File: src/rtl/seq_div8by4_if.sv
// Start/busy/done handshake bundle for the sequential divider.
// The master drives a request and operands; the slave returns the result.
interface seq_div8by4_if #(
  parameter int DW = 8,
  parameter int VW = 4
);
  logic          start;
  logic [DW-1:0] dividend;
  logic [VW-1:0] divisor;
  logic          busy;
  logic          done;
  logic [DW-1:0] quotient;
  logic [VW-1:0] remainder;
  logic          dz;

  modport master (
    output start, dividend, divisor,
    input  busy, done, quotient, remainder, dz
  );

  modport slave (
    input  start, dividend, divisor,
    output busy, done, quotient, remainder, dz
  );
endinterface

File: src/rtl/seq_div8by4.sv
// Restoring divider resolving one quotient bit per clock.
// Recovers an operand from a product of the companion 4-bit multiplier.
module seq_div8by4 #(
  parameter int DW = 8,
  parameter int VW = 4
) (
  input  logic         clk,
  input  logic         rst_n,
  seq_div8by4_if.slave bus
);

  localparam int CW = (DW > 1) ? $clog2(DW) : 1;

  typedef enum logic [1:0] {
    S_IDLE = 2'd0,
    S_CALC = 2'd1,
    S_FIN  = 2'd2
  } state_t;

  state_t        state_q;
  state_t        state_d;

  logic [DW-1:0] dvd_q;
  logic [VW-1:0] dvs_q;
  logic [VW:0]   prem_q;
  logic [DW-1:0] quo_q;
  logic [CW-1:0] cnt_q;

  logic [DW-1:0] quotient_q;
  logic [VW-1:0] remainder_q;
  logic          dz_q;
  logic          done_q;

  logic [VW:0]   shifted;
  logic          fits;
  logic [VW:0]   prem_next;
  logic [DW-1:0] quo_next;

  logic          load_en;
  logic          iter_en;
  logic          fin_norm;
  logic          fin_dz;

  // The partial remainder stays below the divisor, so its top bit is
  // always clear before the shift and the VW+1 bit window never overflows.
  always_comb begin
    shifted   = {prem_q[VW-1:0], dvd_q[DW-1]};
    fits      = (shifted >= {1'b0, dvs_q});
    prem_next = fits ? (shifted - {1'b0, dvs_q}) : shifted;
    quo_next  = {quo_q[DW-2:0], fits};
  end

  always_ff @(posedge clk or negedge rst_n) begin
    if (!rst_n) begin
      state_q <= S_IDLE;
    end else begin
      state_q <= state_d;
    end
  end

  always_comb begin
    state_d  = state_q;
    load_en  = 1'b0;
    iter_en  = 1'b0;
    fin_norm = 1'b0;
    fin_dz   = 1'b0;
    case (state_q)
      S_IDLE: begin
        if (bus.start) begin
          if (bus.divisor != '0) begin
            load_en = 1'b1;
            state_d = S_CALC;
          end else begin
            fin_dz  = 1'b1;
            state_d = S_FIN;
          end
        end
      end
      S_CALC: begin
        iter_en = 1'b1;
        if (cnt_q == '0) begin
          fin_norm = 1'b1;
          state_d  = S_FIN;
        end
      end
      S_FIN: begin
        state_d = S_IDLE;
      end
      default: begin
        state_d = S_IDLE;
      end
    endcase
  end

  // Results are written on the edge that enters FIN so they are already
  // valid for the whole cycle in which done is high.
  always_ff @(posedge clk or negedge rst_n) begin
    if (!rst_n) begin
      dvd_q       <= '0;
      dvs_q       <= '0;
      prem_q      <= '0;
      quo_q       <= '0;
      cnt_q       <= '0;
      quotient_q  <= '0;
      remainder_q <= '0;
      dz_q        <= 1'b0;
      done_q      <= 1'b0;
    end else begin
      done_q <= fin_norm | fin_dz;
      if (load_en) begin
        dvd_q  <= bus.dividend;
        dvs_q  <= bus.divisor;
        prem_q <= '0;
        quo_q  <= '0;
        cnt_q  <= CW'(DW - 1);
      end
      if (iter_en) begin
        dvd_q  <= dvd_q << 1;
        prem_q <= prem_next;
        quo_q  <= quo_next;
        cnt_q  <= cnt_q - 1'b1;
      end
      if (fin_norm) begin
        quotient_q  <= quo_next;
        remainder_q <= prem_next[VW-1:0];
        dz_q        <= 1'b0;
      end
      if (fin_dz) begin
        quotient_q  <= '1;
        remainder_q <= '0;
        dz_q        <= 1'b1;
      end
    end
  end

  assign bus.busy      = (state_q != S_IDLE);
  assign bus.done      = done_q;
  assign bus.quotient  = quotient_q;
  assign bus.remainder = remainder_q;
  assign bus.dz        = dz_q;

endmodule

File: src/flat_wrapper.sv
// flat-port wrapper written by rule: the top's interface ports become plain ports
module seq_div8by4_flat 
#(
  parameter int DW = 8,
  parameter int VW = 4
)
  (clk, rst_n, bus_start, bus_dividend, bus_divisor, bus_busy, bus_done, bus_quotient, bus_remainder, bus_dz);
  seq_div8by4_if #(.DW(DW), .VW(VW)) bus_i ();
  input  logic clk;
  input  logic rst_n;
  input wire logic [$bits(bus_i.start)-1:0] bus_start;
  input wire logic [$bits(bus_i.dividend)-1:0] bus_dividend;
  input wire logic [$bits(bus_i.divisor)-1:0] bus_divisor;
  output wire logic [$bits(bus_i.busy)-1:0] bus_busy;
  output wire logic [$bits(bus_i.done)-1:0] bus_done;
  output wire logic [$bits(bus_i.quotient)-1:0] bus_quotient;
  output wire logic [$bits(bus_i.remainder)-1:0] bus_remainder;
  output wire logic [$bits(bus_i.dz)-1:0] bus_dz;
  assign bus_i.start = bus_start;
  assign bus_i.dividend = bus_dividend;
  assign bus_i.divisor = bus_divisor;
  assign bus_busy = bus_i.busy;
  assign bus_done = bus_i.done;
  assign bus_quotient = bus_i.quotient;
  assign bus_remainder = bus_i.remainder;
  assign bus_dz = bus_i.dz;
  seq_div8by4 #(.DW(DW), .VW(VW)) u_core (.clk(clk), .rst_n(rst_n), .bus(bus_i));
endmodule
File: config.mk
export PLATFORM = asap7
export DESIGN_NAME = seq_div8by4_flat
export DESIGN_NICKNAME = d
export VERILOG_FILES = /design/src/rtl/seq_div8by4_if.sv /design/src/rtl/seq_div8by4.sv /design/src/flat_wrapper.sv
export SDC_FILE = /design/constraint.sdc
export NUM_CORES = 1
export LEC_CHECK = 0
export BUFFER_PORTS_ARGS = -buffer_cell BUFx2_ASAP7_75t_R
export CORE_UTILIZATION = 58
export CORNER = TC
export DETAILED_ROUTE_END_ITERATION = 6
export PLACE_DENSITY = 0.91
export SYNTH_ARGS = -nofsm -noshare
export SYNTH_HDL_FRONTEND = slang
export SYNTH_SLANG_ARGS = --single-unit
File: constraint.sdc
# times in ps, capacitances in fF
create_clock -name clk -period 370 [get_ports clk]
set_clock_uncertainty 15 [all_clocks]
set_input_delay 55.5 -clock clk [delete_from_list [all_inputs] [get_ports clk]]
set_output_delay 55.5 -clock clk [all_outputs]
set_load 0.5 [all_outputs]
==> Word level (Yosys, flattened, before mapping) <==
Index checks and enable logic that the tools add are counted.
{ "totals": {"ff_bits": 42, "inputBits": 15, "mem_bits_rw": 0, "n_memories": 0, "rom_bits": 0, "latch_bits": 0, "wordCells": 52, "output_inout_bits": 15} }
{ "op_classes": {"n_addsub": 2, "multipliers": 0, "bitwise_logic": 1, "n_reduce_logical": 7, "div_mod_pow": 0, "eq_ne": 3, "muxes": 28, "magnitude_cmp": 1, "shifts": 0} }
{ "op_table": {"columns": ["op", "count"], "rows": [
  ["2-to-1 mux 8 bit", 4],
  ["2-to-1 mux 4 bit", 5],
  ["2-to-1 mux 7 bit", 2],
  ["2-to-1 mux 1 bit", 11],
  ["2-to-1 mux 2 bit", 3],
  ["2-to-1 mux 3 bit", 2],
  ["nonzero test 2 bit", 3],
  ["greater-or-equal comparator 5 x 4 -> 1 bit", 1],
  ["case mux 2 bit (2 select lines)", 1],
  ["nonzero test 4 bit", 1],
  ["subtractor 4 bit", 1],
  ["logical NOT 3 bit", 1],
  ["subtractor 3 x 1 -> 3 bit, second input constant", 1],
  ["equality test 2 x 1 -> 1 bit, second input constant", 1],
  ["logical NOT 2 bit", 1],
  ["!= test 2 x 1 -> 1 bit, second input constant", 1],
  ["!= test 2 bit, second input constant", 1],
  ["AND reduction 2 bit", 1],
  ["OR 1 bit", 1]
]} }

==> Depth between registers and ports, before layout <==
{ "logic_depth": {"ltp_word": 6, "depth_mapped": 6, "depth_no_buf": 6} }

==> Worst setup path after synthesis <==
Ideal clock, no wire load.
{ "synth_path": {"path_type": "register to register", "from": "register u_core.dvs_q[0]", "to": "register u_core.remainder_q[2] (netlist: u_core.bus.remainder[2])", "arrival_ps": 244.5, "synth_period_minus_slack_ps": 268.2, "stages_incl_launch_ff": 7, "setup_time_ps": 8.7, "setup_slack_ps": 101.8, "path_cell_list": "DFFASRHQNx1 > INVx1 > NAND2x1 > FAx1 > XOR2x2 > OR4x1 > AO32x1"} }
{ "synth_via": {"elab_chain_cells": 4, "elab_cells_between_ends": 5} }
{ "synth_lines": {"columns": ["element", "line", "rtl"], "rows": [
  ["start: declaration", "seq_div8by4.sv:24", "logic [VW-1:0] dvs_q;"],
  ["start signal: assignment", "seq_div8by4.sv:112", "dvs_q <= bus.divisor;"],
  ["subtractor 4 bit / greater-or-equal comparator 5 x 4 -> 1 bit (equally long branches)", "seq_div8by4.sv:49, seq_div8by4.sv:48", null],
  ["2-to-1 mux 4 bit *", "seq_div8by4.sv:49", "prem_next = fits ? (shifted - {1'b0, dvs_q}) : shifted;"],
  ["2-to-1 mux 4 bit *", "seq_div8by4.sv:123", "if (fin_norm) begin"],
  ["2-to-1 mux 4 bit *", "seq_div8by4.sv:128", "if (fin_dz) begin"],
  ["end signal: assignment", "seq_div8by4.sv:125", "remainder_q <= prem_next[VW-1:0];"],
  ["end: declaration", "seq_div8by4.sv:30", "logic [VW-1:0] remainder_q;"]
]} }
Mark *: on every way between the ends. The rest lies on a longest branch, timed or not. The select of a mux whose other input is x is not followed.
A chain may end at the register's enable or synchronous reset.

==> Worst setup path in the final report <==
{ "layout_path": {"from": "register u_core.cnt_q[1]", "to": "register u_core.remainder_q[0] (netlist: u_core.bus.remainder[0])"} }
{ "layout_via": {"elab_chain_cells": 4} }
{ "layout_lines": {"columns": ["element", "line", "rtl"], "rows": [
  ["start: declaration", "seq_div8by4.sv:27", "logic [CW-1:0] cnt_q;"],
  ["start signal: assignment", "seq_div8by4.sv:115", "cnt_q <= CW'(DW - 1);"],
  ["start signal: assignment", "seq_div8by4.sv:121", "cnt_q <= cnt_q - 1'b1;"],
  ["logical NOT 3 bit", "seq_div8by4.sv:81", "if (cnt_q == '0) begin"],
  ["2-to-1 mux 1 bit", "seq_div8by4.sv:81", null],
  ["2-to-1 mux 1 bit", "seq_div8by4.sv:67", "case (state_q)"],
  ["nonzero test 2 bit (no line)", null, null]
]} }
Every way passes these cells.

==> out/metrics.csv <==
stage;metric;value;unit
route;drc;0;
timing;hold_violations;0;
worst_setup_path;end_kind;flip-flop;
worst_setup_path;cp-start-kind;flip-flop;
timing;worstMarginPinSlew;181;ps
timing;min_period_over_period;0.898;
timing;tns;0;ps
floorplan;ioPinCount;30;
global_route;grt_max_degree;43;
clocking;cts_tree;built;
synthesis;synth.top_cell.area_share;0.486;
route;drt_iter0_drc;40;
placement;placed_area;37.8;sq um
clocking;clkLatencyLatePin;58;ps
timing;slew_violations;0;
global_route;track_usage;0.0812;
layout;diodes;0;
route;num_vias;2273;
synthesis;syn_inst;204;
synthesis;yosysTopAreaCell;DFFASRHQNx1;
placement;gp_congestion;0.516;
clocking;cts_made_buffers;5;
global_route;grt_pass1_vias;2074;
clocking;htreeDepth;2;
synthesis;ys_seq_elements;42;
timing;fmax;3010;MHz
power;p_per_area;18700;nW/um^2
route;vias_per_cell;6.85;
clocking;cts-root-buf;BUFx2;
worst_setup_path;crit_path_max_fanout;13;
placement;dp_hpwl;425;um
floorplan;dieArea;90.5;sq um
power;peakVddDrop;0.00415;V
layout;drive_gt1_frac;0.317;
synthesis;ys.flop_type;DFFASRHQNx1;
layout;syn_to_final_growth;18.4;%
floorplan;initial_core_util;0.603;
synthesis;post_synth.cell_area_avg;0.161;sq um
route;dr.pass1.iters;4;
clocking;clock_sinks;42;
timing;relSlewSlack;0.435;
floorplan;core_area;54.3;sq um
worst_setup_path;critPathArrivalTime;373;ps
layout;final_nets;293;
synthesis;synth_area_leaders;DFFASRHQNx1 49%, NAND2x1 5.1%, AOI22x1 4.5%, INVx1 3.6%, OAI22x1 3.6%;
global_route;grt_overflow;0;
layout;n_fill_cell;237;
worst_setup_path;reg2reg_slack;38;ps
clocking;postCtsSetupBuffers;0;
layout;final_area;38.8;sq um
timing;setup_viol;0;
synthesis;yosysSeqAreaShare;0.486;
synthesis;yosysMostFrequentCell;DFFASRHQNx1;
clocking;cts_max_path_buffers;2;
synthesis;ys_async_sr_fraction;1.00;
power;p_leak;23.5;nW
outcome;status;complete, no violations;
route;wl_per_cell;1.73;um
floorplan;die_h;9.51;um
worst_setup_path;cp_data_required_time;411;ps
floorplan;rows;27;
worst_setup_path;crit_type;flip-flop to flip-flop;
timing;min_period;332;ps
clocking;clk_pin_slew;44;ps
synthesis;yosys_warnings;1;
synthesis;netlist_area;32.7;sq um
floorplan;die_w;9.51;um
placement;port_buffers;29;
global_route;grt_pass1_wl;947;um
route;ant_nets;0;
min_path;hp-class;input pin to flip-flop;
synthesis;netlist-cell-type-count;40;
run;drv_cap;0;
timing;rsz0062_at_grt;false;
synthesis;synth_commonest_cells;42 x DFFASRHQNx1, 27 x INVx1, 19 x NAND2x1;
route;routed_wl;574;um
critical path: stages, from the launching register on:
cell         delay, ps
DFFASRHQNx1         74
AND3x1              39
AND3x1              62
NOR2x1              78
AO32x2              61
registers in the layout (all words and copies together) (netlist names):
| name | count |
|---|---|
| u_core.bus.quotient | 8 |
| u_core.dvd_q | 8 |
| u_core.quo_q | 7 |
| u_core.bus.remainder | 4 |
| u_core.dvs_q | 4 |
| u_core.prem_q | 4 |
| u_core.cnt_q | 3 |
| u_core.state_q | 2 |
| u_core.bus.done | 1 |
| u_core.bus.dz | 1 |
layout by cell type (no fill, tap or decap), drive strengths merged, types with 2 or more instances in the layout:
cell / instances
AND4: 4
OAI21: 2
AO21: 9
OA21: 5
OA31: 2
NAND2: 19
AND2: 11
AO32: 3
AOI22: 10
OR3: 3
AND3: 7
AOI21: 7
AO221: 2
OA211: 10
INV: 33
TIEHI: 42
BUF: 39
OAI22: 8
OR4: 4
AO31: 4
DFFASRHQN: 42
final timing paths:
| kind | from | endpoint | cells after the start |
|---|---|---|---|
| max | u_core.cnt_q[1] | u_core.bus.remainder[0] | 4 |
| min | bus_dividend[0] | u_core.dvd_q[0] | 2 |
| max reg2reg | u_core.cnt_q[1] | u_core.bus.remainder[0] | 4 |
| min reg2reg | u_core.dvd_q[6] | u_core.dvd_q[7] | 1 |
| max in group asynchronous | rst_n | u_core.bus.remainder[3] | 1 |
| min in group asynchronous | rst_n | u_core.quo_q[5] | 1 |
per-layer routing:
layer  wire length (um)  vias up  track usage  part of all wire
M1                    -      822            -                 -
M2                  181     1239        0.182              0.32
M3                  296      186        0.165              0.52
M4                   69       26       0.0225              0.12
M5                   27        0       0.0288             0.047
M6                    0        0            0                 0
M7                    0        -            0                 0
metrics by stage:
| stage | total power, mW | setup slack, ps | cells | hold slack, ps | util |
|---|---|---|---|---|---|
| final | 0.724 | 37.7 | 332 | 5.85 | 0.714 |
| after global routing | 0.748 | 28.7 | 332 | 3.35 | 0.714 |
| after CTS | 0.722 | 40.7 | 332 | 6.30 | 0.714 |
| after detailed placement | 0.656 | 46.2 | 323 | 42.6 | 0.696 |
| after global placement | 0.649 | 50.8 | 323 | 40.8 | 0.696 |
| after floorplan | 0.598 | 102 | 245 | 19.3 | - |
power by group:
group | internal (mW) | switching (mW) | leakage, nW
Combinational | 0.179 | 0.190 | 15.5
Clock | 0.0189 | 0.0499 | 0.696
Sequential | 0.217 | 0.0681 | 7.38
Total | 0.416 | 0.308 | 23.5
cell type report:
class,count,area [sq um],share of cell area
Sequential cell,42,15.9,0.411
Multi-Input combinational cell,121,14.6,0.376
Timing Repair Buffer,34,2.54,0.0654
Tie cell,42,1.84,0.0474
Tap cell,54,1.57,0.0406
Inverter,31,1.47,0.0380
Clock inverter,3,0.510,0.0132
Clock buffer,5,0.365,0.00940
logic make-up after synthesis:
logic type / after synthesis / share of synthesized area
AO/OA/AOI/OAI: 68 / 0.284
XOR/XNOR: 2 / 0.00980
adder cells (fa/ha/maj): 1 / 0.00623
buffers and inverters: 40 / 0.0677
flip-flops: 42 / 0.486
other: 1 / 0.00134
AND/OR/NAND/NOR: 50 / 0.145
repair_timing:
item / CTS / global route
endpoints found under the hold margin: 1 / 0
hold buffers: 1 / 0
gates resized for setup: 0 / 0
No activity file was read; power rests on OpenSTA's default activity.
